`config.mk`:
```
export PLATFORM = ihp-sg13g2
export DESIGN_NAME = width_8to12_arb_flat
export DESIGN_NICKNAME = d
export VERILOG_FILES = /design/src/rtl/width_8to12_arb_if.sv /design/src/rtl/width_8to12_arb.sv /design/src/flat_wrapper.sv
export SDC_FILE = /design/constraint.sdc
export NUM_CORES = 1
export LEC_CHECK = 0
export BUFFER_PORTS_ARGS = -buffer_cell sg13g2_buf_2
export CAP_MARGIN = 30
export CORE_MARGIN = 17
export CORE_UTILIZATION = 43
export DETAILED_ROUTE_END_ITERATION = 16
export GPL_ROUTABILITY_DRIVEN = 0
export PLACE_DENSITY = 0.78
export RECOVER_POWER = 100
export SYNTH_ARGS = -nofsm -noshare
export SYNTH_HDL_FRONTEND = slang
export SYNTH_SLANG_ARGS = --single-unit
```
`constraint.sdc`:
```
create_clock -name clk -period 1.1 [get_ports clk]
set_input_delay 0.11 -clock clk [delete_from_list [all_inputs] [get_ports clk]]
set_output_delay 0.11 -clock clk [all_outputs]
set_load 0.005 [all_outputs]
```
`src/rtl/width_8to12_arb_if.sv`:
```
// -----------------------------------------------------------------------------
// width_8to12_arb_if
//   Bundles the requester-side byte streams, the converter feed and the
//   grant/owner status of width_8to12_arb.
//   slave  : used by the arbiter (takes requests, drives converter/status)
//   master : used by requesters/environment (drives requests)
//   Signals:
//     req_valid   [N_REQ]         per-requester byte valid
//     req_data    [N_REQ*DATA_W]  per-requester byte, requester i at [i*8+:8]
//     req_ready   [N_REQ]         byte accepted this cycle
//     conv_valid / conv_data      feed to the 8->12 converter
//     gnt_onehot  [N_REQ]         registered grant
//     busy                        grant held
//     owner_valid / owner_id      owner tag aligned with converter valid_out
// -----------------------------------------------------------------------------
interface width_8to12_arb_if #(
  parameter int N_REQ  = 4,
  parameter int DATA_W = 8
);
  localparam int IDX_W = $clog2(N_REQ);

  logic [N_REQ-1:0]        req_valid;
  logic [N_REQ*DATA_W-1:0] req_data;
  logic [N_REQ-1:0]        req_ready;
  logic                    conv_valid;
  logic [DATA_W-1:0]       conv_data;
  logic [N_REQ-1:0]        gnt_onehot;
  logic                    busy;
  logic                    owner_valid;
  logic [IDX_W-1:0]        owner_id;

  modport slave (
    input  req_valid, req_data,
    output req_ready, conv_valid, conv_data, gnt_onehot, busy,
           owner_valid, owner_id
  );

  modport master (
    output req_valid, req_data,
    input  req_ready, conv_valid, conv_data, gnt_onehot, busy,
           owner_valid, owner_id
  );
endinterface

```
`src/rtl/width_8to12_arb.sv`:
```
// -----------------------------------------------------------------------------
// width_8to12_arb
//   Round-robin scheduler sharing one stateful 8->12 width converter between
//   N_REQ byte-stream requesters. Grants are atomic per 3-byte group and are
//   forcibly rotated after MAX_GROUPS groups. Also produces an owner tag that
//   lines up with the converter's valid_out.
//   Ports:
//     clk    clock
//     rst_n  async active-low reset (shared with the converter)
//     bus    width_8to12_arb_if.slave (requests in, converter feed and
//            grant/owner status out)
// -----------------------------------------------------------------------------
module width_8to12_arb #(
  parameter int N_REQ      = 4,
  parameter int DATA_W     = 8,
  parameter int MAX_GROUPS = 4
) (
  input  logic               clk,
  input  logic               rst_n,
  width_8to12_arb_if.slave   bus
);

  localparam int          IDX_W = $clog2(N_REQ);
  localparam int          GRP_W = (MAX_GROUPS > 1) ? $clog2(MAX_GROUPS) : 1;
  localparam int unsigned NR    = N_REQ;

  typedef enum logic {IDLE, BUSY} state_t;

  state_t           state_q, state_d;
  logic [IDX_W-1:0] gnt_q, gnt_d;
  logic [IDX_W-1:0] last_q, last_d;
  logic [N_REQ-1:0] gnt_oh_q, gnt_oh_d;
  logic [1:0]       byte_cnt_q, byte_cnt_d;
  logic [GRP_W-1:0] grp_cnt_q, grp_cnt_d;
  logic             owner_valid_q, owner_valid_d;
  logic [IDX_W-1:0] owner_id_q, owner_id_d;

  logic             busy;
  logic             conv_valid;
  logic [N_REQ-1:0] ready;
  logic [IDX_W-1:0] pick;
  logic             pick_vld;
  logic [IDX_W-1:0] cand;

  assign busy       = (state_q == BUSY);
  assign conv_valid = busy & bus.req_valid[gnt_q];

  always_comb begin
    ready = '0;
    for (int unsigned i = 0; i < NR; i++) begin
      ready[i] = busy & (gnt_q == IDX_W'(i));
    end
  end

  // Round-robin search starting just after the last granted requester.
  always_comb begin
    pick     = '0;
    pick_vld = 1'b0;
    cand     = '0;
    for (int unsigned i = 1; i <= NR; i++) begin
      cand = IDX_W'((32'(last_q) + i) % NR);
      if (!pick_vld && bus.req_valid[cand]) begin
        pick     = cand;
        pick_vld = 1'b1;
      end
    end
  end

  always_comb begin
    state_d    = state_q;
    gnt_d      = gnt_q;
    last_d     = last_q;
    gnt_oh_d   = gnt_oh_q;
    byte_cnt_d = byte_cnt_q;
    grp_cnt_d  = grp_cnt_q;
    // Converter emits a word one cycle after bytes 2 and 3 of each group.
    owner_valid_d = conv_valid && (byte_cnt_q != 2'd0);
    owner_id_d    = owner_valid_d ? gnt_q : owner_id_q;

    case (state_q)
      IDLE: begin
        if (pick_vld) begin
          gnt_d    = pick;
          last_d   = pick;
          gnt_oh_d = N_REQ'(1) << pick;
          state_d  = BUSY;
        end
      end
      BUSY: begin
        if (conv_valid) begin
          if (byte_cnt_q == 2'd2) begin
            byte_cnt_d = '0;
            if (grp_cnt_q == GRP_W'(MAX_GROUPS - 1)) begin
              grp_cnt_d = '0;
              gnt_oh_d  = '0;
              state_d   = IDLE;
            end else begin
              grp_cnt_d = grp_cnt_q + 1'b1;
            end
          end else begin
            byte_cnt_d = byte_cnt_q + 2'd1;
          end
        end else if (byte_cnt_q == 2'd0) begin
          // Voluntary release only at a group boundary; mid-group we stall.
          grp_cnt_d = '0;
          gnt_oh_d  = '0;
          state_d   = IDLE;
        end
      end
      default: state_d = IDLE;
    endcase
  end

  always_ff @(posedge clk or negedge rst_n) begin
    if (!rst_n) begin
      state_q       <= IDLE;
      gnt_q         <= '0;
      last_q        <= IDX_W'(N_REQ - 1);
      gnt_oh_q      <= '0;
      byte_cnt_q    <= '0;
      grp_cnt_q     <= '0;
      owner_valid_q <= 1'b0;
      owner_id_q    <= '0;
    end else begin
      state_q       <= state_d;
      gnt_q         <= gnt_d;
      last_q        <= last_d;
      gnt_oh_q      <= gnt_oh_d;
      byte_cnt_q    <= byte_cnt_d;
      grp_cnt_q     <= grp_cnt_d;
      owner_valid_q <= owner_valid_d;
      owner_id_q    <= owner_id_d;
    end
  end

  assign bus.req_ready   = ready;
  assign bus.conv_valid  = conv_valid;
  assign bus.conv_data   = bus.req_data[32'(gnt_q)*DATA_W +: DATA_W];
  assign bus.gnt_onehot  = gnt_oh_q;
  assign bus.busy        = busy;
  assign bus.owner_valid = owner_valid_q;
  assign bus.owner_id    = owner_id_q;

endmodule

```
`src/flat_wrapper.sv`:
```
// flat-port wrapper written by rule: the top's interface ports become plain ports
module width_8to12_arb_flat 
#(
  parameter int N_REQ      = 4,
  parameter int DATA_W     = 8,
  parameter int MAX_GROUPS = 4
)
  (clk, rst_n, bus_req_valid, bus_req_data, bus_req_ready, bus_conv_valid, bus_conv_data, bus_gnt_onehot, bus_busy, bus_owner_valid, bus_owner_id);
  width_8to12_arb_if #(.N_REQ(N_REQ), .DATA_W(DATA_W)) bus_i ();
  input  logic clk;
  input  logic rst_n;
  input wire logic [$bits(bus_i.req_valid)-1:0] bus_req_valid;
  input wire logic [$bits(bus_i.req_data)-1:0] bus_req_data;
  output wire logic [$bits(bus_i.req_ready)-1:0] bus_req_ready;
  output wire logic [$bits(bus_i.conv_valid)-1:0] bus_conv_valid;
  output wire logic [$bits(bus_i.conv_data)-1:0] bus_conv_data;
  output wire logic [$bits(bus_i.gnt_onehot)-1:0] bus_gnt_onehot;
  output wire logic [$bits(bus_i.busy)-1:0] bus_busy;
  output wire logic [$bits(bus_i.owner_valid)-1:0] bus_owner_valid;
  output wire logic [$bits(bus_i.owner_id)-1:0] bus_owner_id;
  assign bus_i.req_valid = bus_req_valid;
  assign bus_i.req_data = bus_req_data;
  assign bus_req_ready = bus_i.req_ready;
  assign bus_conv_valid = bus_i.conv_valid;
  assign bus_conv_data = bus_i.conv_data;
  assign bus_gnt_onehot = bus_i.gnt_onehot;
  assign bus_busy = bus_i.busy;
  assign bus_owner_valid = bus_i.owner_valid;
  assign bus_owner_id = bus_i.owner_id;
  width_8to12_arb #(.N_REQ(N_REQ), .DATA_W(DATA_W), .MAX_GROUPS(MAX_GROUPS)) u_core (.clk(clk), .rst_n(rst_n), .bus(bus_i));
endmodule
```
==> impl_metrics.py, run 1 <==
metrics = {
    "outcome": {
        "status": "completed",
    },
    "die": {
        "io_pins": 59,
        "die-area_um2": 10110,
        "taps": 0,
        "placementRows": 17,
        "die_y_um": 100.6,
        "die_w_um": 100.6,
        "start_util_pct": 44.76,
        "core_area_um2": 4257,
    },
    "setup_path": {
        "cp_num_cells": 5,
        "rrSetupSlack_ns": 0.07,
        "crit_family": "multiplexers",
        "crit_chain": "mux4_1 > nand2_1 > inv_1 > o21ai_1 > mux2_1",
        "crit_buf_inv": 1,
        "rr_startpoint": "u_core.gnt_q[0]",
        "critPathCaptureType": "register",
        "crit_start": "u_core.gnt_q[0]",
        "slowest_stage": "mux4_1",
        "arrival_ns": 1.10,
        "cp.required_ns": 1.17,
        "reg2reg_depth": 5,
        "worst_setup_path_start_kind": "register",
        "crit_fanout": 4,
        "max_stage_delay_ns": 0.27,
        "timing.rr.end": "u_core.bus.owner_id[1]",
        "crit_end": "u_core.bus.owner_id[1]",
        "crit_type": "reg -> reg",
    },
    "routing": {
        "vias_per_cell": 6.102,
        "routed_wl_um": 4650,
        "dr_wl_metal3_um": 1915,
        "dr.pass1.iters": 4,
        "ant_nets": 0,
        "wl_per_cell_um": 26.42,
        "via_count": 1074,
        "drt-metal2-wl_um": 2528,
        "drc_errors": 0,
        "drt-initial-drc-count": 94,
        "dr_wl_metal4_um": 204,
    },
    "timing": {
        "tns_ns": 0,
        "period_needed_ns": 1.032,
        "fin_skew_ns": 0.004196,
        "worst_pin_slew_ns": 0.2320,
        "period_share_pct": 93.79,
        "slew_headroom_pct": 90.75,
        "setup_viol": 0,
        "fmax_mhz": 969.3,
        "hold-worst-slack_ns": 0.2064,
        "hold_viol": 0,
        "report.final.slew_viol_count": 0,
        "drv_fanout": 0,
        "rsz0062_at_grt": "no",
    },
    "synth": {
        "synthTopCellsByCount": "o21ai_1, dfrbpq_1, inv_1",
        "synthCells": 109,
        "syn_avg_cell_area_um2": 17.48,
        "syn_area_um2": 1905,
        "synth_nets": 147,
        "yosysMostFrequentCell": "o21ai_1",
        "ys.warnings.count": 1,
        "synthFlopType": "dfrbpq_1",
        "synth_top_area_share_pct": 41.14,
        "yosys-top-cells-area": "dfrbpq_1, mux4_1, o21ai_1, a21oi_1, inv_1",
        "seq_area_frac_synth_pct": 41.14,
        "yosys.area.top_type": "dfrbpq_1",
        "ys_ff_latch": 16,
        "ys_types": 24,
    },
    "cts": {
        "cts_setup_buffers": 0,
        "ctsHtreeMaxLevel": 2,
        "cts_buffers": 5,
        "clkLatencyLatePin_ns": 0.18,
        "cts_sinks": 16,
        "cts_tree": "built",
        "cts_root_buf": "buf_2",
        "cts.clk_slew.worst_paths_ns": 0.05,
        "cts.path.max_buffers": 2,
    },
    "grt": {
        "grt_max_degree": 9,
        "grt_first_pass_wirelength_um": 7070,
        "grt_pass1_vias": 1051,
        "antenna_found_initial": 0,
        "grt_use_total_pct": 6.492,
        "grt-ovfl-total": 0,
    },
    "min_path": {
        "min_path_type": "in -> reg",
        "min_path_cells": 3,
    },
    "final_layout": {
        "antenna_cells": 0,
        "nets": 216,
        "fin_area_um2": 2468,
        "synthToLayoutAreaGrowth_pct": 29.52,
        "drive_above_1_share_pct": 28.98,
    },
    "power_and_ir_drop": {
        "p_leak_nw": 124.8,
        "peakVddDrop_uv": 7592,
        "clkPwrFrac_pct": 7.2,
        "p_int_mw": 1.998,
        "p_comb_share_pct": 48.5,
        "swShare_pct": 31.40,
        "seqPwrFrac_pct": 44.3,
        "netSwitchingPower_uw": 914.6,
        "p_total_mw": 2.912,
        "p_per_area_nw_per_um2": 1180,
    },
    "job": {
        "maxCapViolations": 0,
    },
    "place": {
        "postPlaceCellArea_um2": 2444,
        "hpwl_um": 4014,
        "io_buffers": 58,
    },
}
[layout by cell type, fill, tap and decap left out]
cell,instances
nor2b_1,2
dfrbpq_2,1
a22oi_1,1
mux2_1,3
or3_1,1
nor2_1,4
inv_1,12
buf_1,22
dfrbpq_1,15
o21ai_1,18
nor3_1,4
nor4_1,1
or4_1,1
nand2_1,7
a21o_1,2
nand2b_1,4
nand3_1,3
and3_1,4
a21oi_1,10
buf_4,2
mux4_1,9
buf_2,48
or2_1,2
[stage by stage]
stage	worst slack, ns	cells	util, %
finish	0.06832	176	57.97
global route	0.001089	176	57.97
CTS	0.03824	176	58.57
detailed placement	0.1261	171	57.42
global placement	0.1358	171	57.42
floorplan	0.06320	109	-
[layout make-up]
| cell class | count | area [um^2] |
|---|---|---|
| Fill cell | 245 | 1789 |
| Multi-Input combinational cell | 76 | 992.5 |
| Sequential cell | 16 | 785.6 |
| Timing Repair Buffer | 67 | 578.8 |
| Inverter | 12 | 65.32 |
| Clock buffer | 5 | 45.36 |
[flip-flops by register name, summed over array words and instances, names as in the netlist]
register and flops:
u_core.bus.owner_id 2, u_core.bus.owner_valid 1, u_core.grp_cnt_q 2, u_core.gnt_q 2, u_core.byte_cnt_q 2, u_core.bus.busy 1
u_core.last_q 2, u_core.bus.gnt_onehot 4
[worst register-to-register path, delay by kind of cell (launching register included)]
kind	cells	stage delay, ns
and+or+nand+nor	1	0.07
buffers and inverters	1	0.07
DFF	1	0.21
muxes	2	0.47
AOI/OAI and AO/OA	1	0.10
[power by group through the flow]
| stage | Sequential, mW | Clock [mW] | Combinational (mW) |
|---|---|---|---|
| final | 1.29 | 0.209 | 1.41 |
| after global routing | 1.32 | 0.241 | 1.56 |
| after CTS | 1.29 | 0.216 | 1.48 |
| after detailed placement | 1.30 | 0 | 1.46 |
| after global placement | 1.29 | 0 | 1.41 |
| after floorplan | 1.26 | 0 | 0.989 |
[worst min-delay path by stage]
| stage | from | endpoint |
|---|---|---|
| CTS | bus_req_valid[0] | u_core.bus.busy |
| finish | bus_req_valid[0] | u_core.bus.busy |
| detailed placement | u_core.byte_cnt_q[0] | u_core.byte_cnt_q[0] |
| floorplan | rst_n | u_core.bus.busy |
| global route | bus_req_valid[2] | u_core.bus.busy |
| global placement | u_core.last_q[0] | u_core.last_q[0] |
[cell families (layout without fill, tap and decap cells)]
family,count (synthesis),in the layout,synth area share (%)
simple gates,33,33,16.19
compound gates,31,31,15.24
buf+inv,17,84,6.572
flops,16,16,41.14
mux,12,12,20.86
[metal layers]
metal   vias up  share of wire [%]  GRT usage, %
Metal5        -              0.022             0
Metal4        2                4.4             0
Metal3       34                 41         8.446
Metal2      486                 54         18.88
Metal1      552                  -             -
[timing repair]
item / in CTS / in global routing
pin swaps: 0 / 0
cloned: 0 / 0
resized for setup: 2 / 3
setup endpoints to repair: 6 / 8
hold buffers: 0 / 0
No activity file was read; power rests on OpenSTA's default activity.
==> run 2, diff against run 1 <==
Settings changed: CELL_PAD_IN_SITES_DETAIL_PLACEMENT set to 1, CELL_PAD_IN_SITES_GLOBAL_PLACEMENT set to 2, CORE_UTILIZATION 43 to 26, PLACE_DENSITY 0.78 to unset, PLACE_DENSITY_LB_ADDON set to 0.1.
==> impl_metrics.py, run 2 (same netlist as run 1, synthesis figures left out) <==
metrics = {
    "die": {
        "core_area_um2": 7065,
        "start_util_pct": 26.96,
        "die_y_um": 119.6,
        "placementRows": 22,
        "die_w_um": 119.6,
        "io_pins": 59,
        "taps": 0,
        "die-area_um2": 14300,
    },
    "grt": {
        "grt_use_metal2_pct": 14.11,
        "grt_max_degree": 9,
        "grt-ovfl-total": 0,
        "top_usage_layer": "Metal2",
        "grt_use_metal4_pct": 0,
        "grt_use_total_pct": 5.292,
        "use_metal3_pct": 7.829,
        "grt_first_pass_wirelength_um": 8208,
        "antenna_found_initial": 0,
        "grt_pass1_vias": 1159,
    },
    "power_and_ir_drop": {
        "p_leak_nw": 280.6,
        "p_per_area_nw_per_um2": 1208,
        "p_total_mw": 3.063,
        "peakVddDrop_uv": 3950,
    },
    "timing": {
        "setup_slack_ns": 0.07389,
        "report.final.slew_viol_count": 0,
        "drv_fanout": 0,
        "period_needed_ns": 1.026,
        "rsz0062_at_grt": "no",
        "fmax_mhz": 974.6,
        "worst_pin_slew_ns": 0.2134,
        "slew_headroom_pct": 91.49,
        "setup_viol": 0,
        "hold-worst-slack_ns": 0.2085,
        "fin_skew_ns": 0.003847,
        "period_share_pct": 93.28,
        "hold_viol": 0,
        "tns_ns": 0,
    },
    "final_layout": {
        "synthToLayoutAreaGrowth_pct": 33.05,
        "largest_reg_flops": 4,
        "final_cells": 178,
        "mostFrequentLayoutCells": "buf_2, buf_1, o21ai_1",
        "layout_commonest_cell": "buf_2",
        "drive_above_1_share_pct": 30.34,
        "fin_area_um2": 2535,
        "nets": 218,
        "seqCellArea_um2": 785.6,
        "antenna_cells": 0,
        "final_core_utilization_pct": 35.88,
        "multi_input_area_um2": 996.1,
        "fill_cells": 522,
    },
    "setup_path": {
        "cp.required_ns": 0.99,
        "rr_startpoint": "u_core.gnt_q[0]",
        "slowest_stage": "dfrbpq_1",
        "crit_start": "u_core.gnt_q[0]",
        "max_stage_delay_ns": 0.21,
        "arrival_ns": 0.92,
        "worst_setup_path_start_kind": "register",
        "crit_chain": "buf_2 > buf_4 > mux4_1 > buf_2",
        "crit_fanout": 8,
        "crit_type": "reg -> out",
        "cpMostUsedCell": "buf_2",
        "critPathCaptureType": "primary output",
        "reg2reg_depth": 4,
    },
    "place": {
        "postPlaceCellArea_um2": 2462,
        "io_buffers": 58,
        "post-place-cells": 173,
        "pre_cts_slack_ns": 0.08236,
        "hpwl_um": 4507,
    },
    "cts": {
        "clkLatencyLatePin_ns": 0.18,
        "cts_sinks": 16,
        "cts_buffers": 5,
        "cts.clk_slew.worst_paths_ns": 0.04,
        "hold_buffers": 0,
        "cts_tree": "built",
        "cts_root_buf": "buf_4",
        "ctsHtreeMaxLevel": 2,
        "cts.path.max_buffers": 2,
    },
    "routing": {
        "dr.pass1.iters": 4,
        "ant_nets": 0,
        "vias_per_cell": 5.758,
        "routed_wl_um": 5268,
        "via_count": 1025,
        "drc_errors": 0,
        "wl_per_cell_um": 29.60,
        "drt-initial-drc-count": 45,
    },
    "outcome": {
        "status": "completed",
    },
    "min_path": {
        "min_path_type": "in -> async",
    },
    "job": {
        "maxCapViolations": 0,
    },
}
run 2: cell count changes in the layout (fill, tap and decap cells not counted):
cell / change
inv_4: +1
inv_1: -1
buf_8: +1
buf_2: -5
nand2_2: +1
nand2_1: -1
buf_4: +5
buf_1: +1
run 2: cell type report:
cell class | count | share of cell area (%)
Inverter | 12 | 2.792
Sequential cell | 16 | 30.99
Timing Repair Buffer | 69 | 24.05
Multi-Input combinational cell | 76 | 39.30
Clock buffer | 5 | 2.863
run 2: final timing paths:
check | slack (ns) | endpoint
worst max-delay path | 0.07 | bus_conv_data[4]
worst min-delay path | 0.21 | u_core.gnt_q[1]
worst max register to register | 0.08 | u_core.bus.gnt_onehot[2]
worst min register to register | 0.31 | u_core.last_q[0]
max in group asynchronous | 0.62 | u_core.byte_cnt_q[1]
min in group clk | 0.21 | u_core.bus.busy
run 2: layer usage:
metal | wire [um] | vias to the layer above | part of all wire (%)
Metal1 | - | 557 | -
Metal2 | 3161 | 462 | 60
Metal3 | 2081 | 6 | 40
Metal4 | 25 | 0 | 0.47
Metal5 | 0 | - | 0
run 2: power breakdown:
group | switching [mW] | internal, mW
Clock | 0.131 | 0.166
Sequential | 0.123 | 1.16
Combinational | 0.695 | 0.785
Total | 0.949 | 2.11
run 2: repair_timing:
item | CTS | global route
setup buffers | 0 | 0
endpoints found under the setup margin | 10 | 7
cloned | 0 | 0
gates resized for setup | 5 | 2
run 2: critical path, delay by kind of cell (launching register included):
family / cells / cell delay (ns)
flops: 1 / 0.21
buf+inv: 3 / 0.38
mux: 1 / 0.14
==> run 3, diff against run 2 <==
Settings changed: ABC_AREA set to 1, CORE_UTILIZATION 26 to 25.
==> impl_metrics.py, run 3 <==
metrics = {
    "final_layout": {
        "synthToLayoutAreaGrowth_pct": 41.22,
        "layout_commonest_cell": "buf_2",
        "fin_area_um2": 3021,
        "final_core_utilization_pct": 37.70,
        "antenna_cells": 0,
        "nets": 297,
        "mostFrequentLayoutCells": "buf_2, nand2_1, buf_1",
        "largest_reg_flops": 4,
        "drive_above_1_share_pct": 45.53,
        "final_cells": 257,
    },
    "synth": {
        "synth_nets": 206,
        "ys_ff_latch": 16,
        "syn_avg_cell_area_um2": 12.73,
        "yosysMostFrequentCell": "nand2_1",
        "synth_top_area_share_pct": 36.65,
        "syn_area_um2": 2139,
        "synthFlopType": "dfrbpq_1",
        "yosys.area.top_type": "dfrbpq_1",
        "synthCells": 168,
        "synthTopCellsByCount": "nand2_1, nor2_1, dfrbpq_1, inv_1, nand2_2",
        "seq_area_frac_synth_pct": 36.65,
        "ys.warnings.count": 1,
        "yosys-top-cells-area": "dfrbpq_1, nand2_1, nor2_1, nand2_2, a22oi_1",
        "ys_types": 21,
    },
    "die": {
        "placementRows": 23,
        "die-area_um2": 16000,
        "core_area_um2": 8012,
        "io_pins": 59,
        "start_util_pct": 26.70,
        "die_y_um": 126.5,
        "taps": 0,
        "die_w_um": 126.5,
    },
    "cts": {
        "cts_sinks": 16,
        "cts_buffers": 5,
        "cts.path.max_buffers": 2,
        "cts_root_buf": "buf_4",
        "ctsHtreeMaxLevel": 2,
        "clkLatencyLatePin_ns": 0.19,
        "cts_tree": "built",
        "cts.clk_slew.worst_paths_ns": 0.04,
    },
    "setup_path": {
        "max_stage_delay_ns": 0.24,
        "worst_setup_path_start_kind": "register",
        "crit_chain": "buf_1 > nor2_2 > buf_2 > nand2_1 > nand4_1 > buf_2",
        "slowest_stage": "dfrbpq_2",
        "critPathCaptureType": "primary output",
        "cpMostUsedCell": "buf_2",
        "arrival_ns": 0.98,
        "crit_buf_inv": 3,
        "cp.required_ns": 0.99,
        "crit_type": "reg -> out",
        "crit_family": "buffers and inverters",
        "crit_fanout": 8,
    },
    "routing": {
        "ant_nets": 0,
        "via_count": 1336,
        "wl_per_cell_um": 24.10,
        "vias_per_cell": 5.198,
        "dr.pass1.iters": 5,
        "drt-initial-drc-count": 41,
        "routed_wl_um": 6193,
        "drc_errors": 0,
    },
    "timing": {
        "tns_ns": 0,
        "hold_viol": 0,
        "worst_pin_slew_ns": 0.2347,
        "setup_viol": 0,
        "slew_headroom_pct": 90.64,
        "drv_fanout": 0,
        "period_needed_ns": 1.092,
        "fin_skew_ns": 0.003139,
        "fmax_mhz": 915.4,
        "hold-worst-slack_ns": 0.1158,
        "period_share_pct": 99.31,
        "rsz0062_at_grt": "yes",
        "report.final.slew_viol_count": 0,
    },
    "grt": {
        "grt_use_total_pct": 5.217,
        "grt_first_pass_wirelength_um": 9172,
        "antenna_found_initial": 0,
        "grt-ovfl-total": 0,
        "grt_pass1_vias": 1390,
        "grt_max_degree": 9,
    },
    "power_and_ir_drop": {
        "netSwitchingPower_mw": 1.483,
        "peakVddDrop_uv": 5645,
        "p_leak_nw": 298.5,
        "p_per_area_nw_per_um2": 1237,
        "seqPwrFrac_pct": 35.0,
        "clkPwrFrac_pct": 8.2,
        "swShare_pct": 39.68,
        "p_comb_share_pct": 56.9,
        "p_int_mw": 2.254,
    },
    "place": {
        "hpwl_um": 5106,
        "io_buffers": 58,
        "postPlaceCellArea_um2": 2776,
        "post-place-cells": 244,
    },
    "min_path": {
        "min_path_type": "in -> async",
    },
    "job": {
        "maxCapViolations": 0,
    },
    "outcome": {
        "status": "completed",
    },
}
[run 3: changes by cell type in the layout (fill, tap and decap cells not counted), moves of 10 or more]
cell	change
a22oi_1	+10
nand2_1	+33
nand2_2	+16
nor2_2	+16
o21ai_1	-10
[run 3: repair_timing]
action,in CTS,in global routing
pin swaps,5,9
gates resized for setup,15,25
hold buffers,0,0
setup endpoints to repair,18,20
setup buffers,1,7
[run 3: layer usage]
layer   vias to the layer above  GRT usage (%)  wire length [um]
Metal1                      736              -                 -
Metal2                      592          13.91              3647
Metal3                        8          7.703              2514
Metal4                        0              0                31
Metal5                        -              0                 0
[run 3: cell type report]
type / instances / area, um^2
Clock buffer: 5 / 72.58
Sequential cell: 16 / 792.9
Timing Repair Buffer: 85 / 760.2
Inverter: 22 / 165.1
Fill cell: 631 / 4991
Multi-Input combinational cell: 129 / 1230
[run 3: path summary, 6_finish.rpt]
check	to	from	slack (ns)	cells after the start
worst max-delay path	bus_conv_data[6]	u_core.gnt_q[0]	0.008	6
worst min register to register	u_core.bus.gnt_onehot[1]	u_core.bus.gnt_onehot[1]	0.29	2
worst max register to register	u_core.last_q[0]	u_core.last_q[0]	0.008	11
max in group asynchronous	u_core.bus.gnt_onehot[3]	rst_n	0.69	2
min in group clk	u_core.bus.gnt_onehot[1]	u_core.bus.gnt_onehot[1]	0.29	2
worst min-delay path	u_core.grp_cnt_q[0]	rst_n	0.12	1
[run 3: cells by family (layout without fill, tap and decap cells)]
kind of cell	after synthesis	in the layout	share of synthesized area [%]
AO/OA/AOI/OAI	24	24	11.35
flip-flops	16	16	36.65
buffers and inverters	23	112	9.077
AND/OR/NAND/NOR	103	103	41.57
XOR/XNOR	2	2	1.357
[run 3: power by group through the flow]
stage                     clock, mW  combinational [mW]  sequential (mW)
after floorplan                   0                1.18             1.28
after global placement            0                1.88             1.30
after detailed placement          0                1.92             1.31
after CTS                     0.315                2.00             1.31
after global routing          0.344                2.39             1.33
final                         0.305                2.13             1.31
[run 3: metrics by stage]
| stage | total power, mW | setup slack (ns) |
|---|---|---|
| 2_1_floorplan | 2.462 | 0.06205 |
| 3_3_place_gp | 3.183 | -0.03871 |
| 3_5_place_dp | 3.226 | -0.04959 |
| 4_1_cts | 3.626 | -0.01417 |
| 5_1_grt | 4.069 | -0.09508 |
| 6_report | 3.737 | 0.007555 |
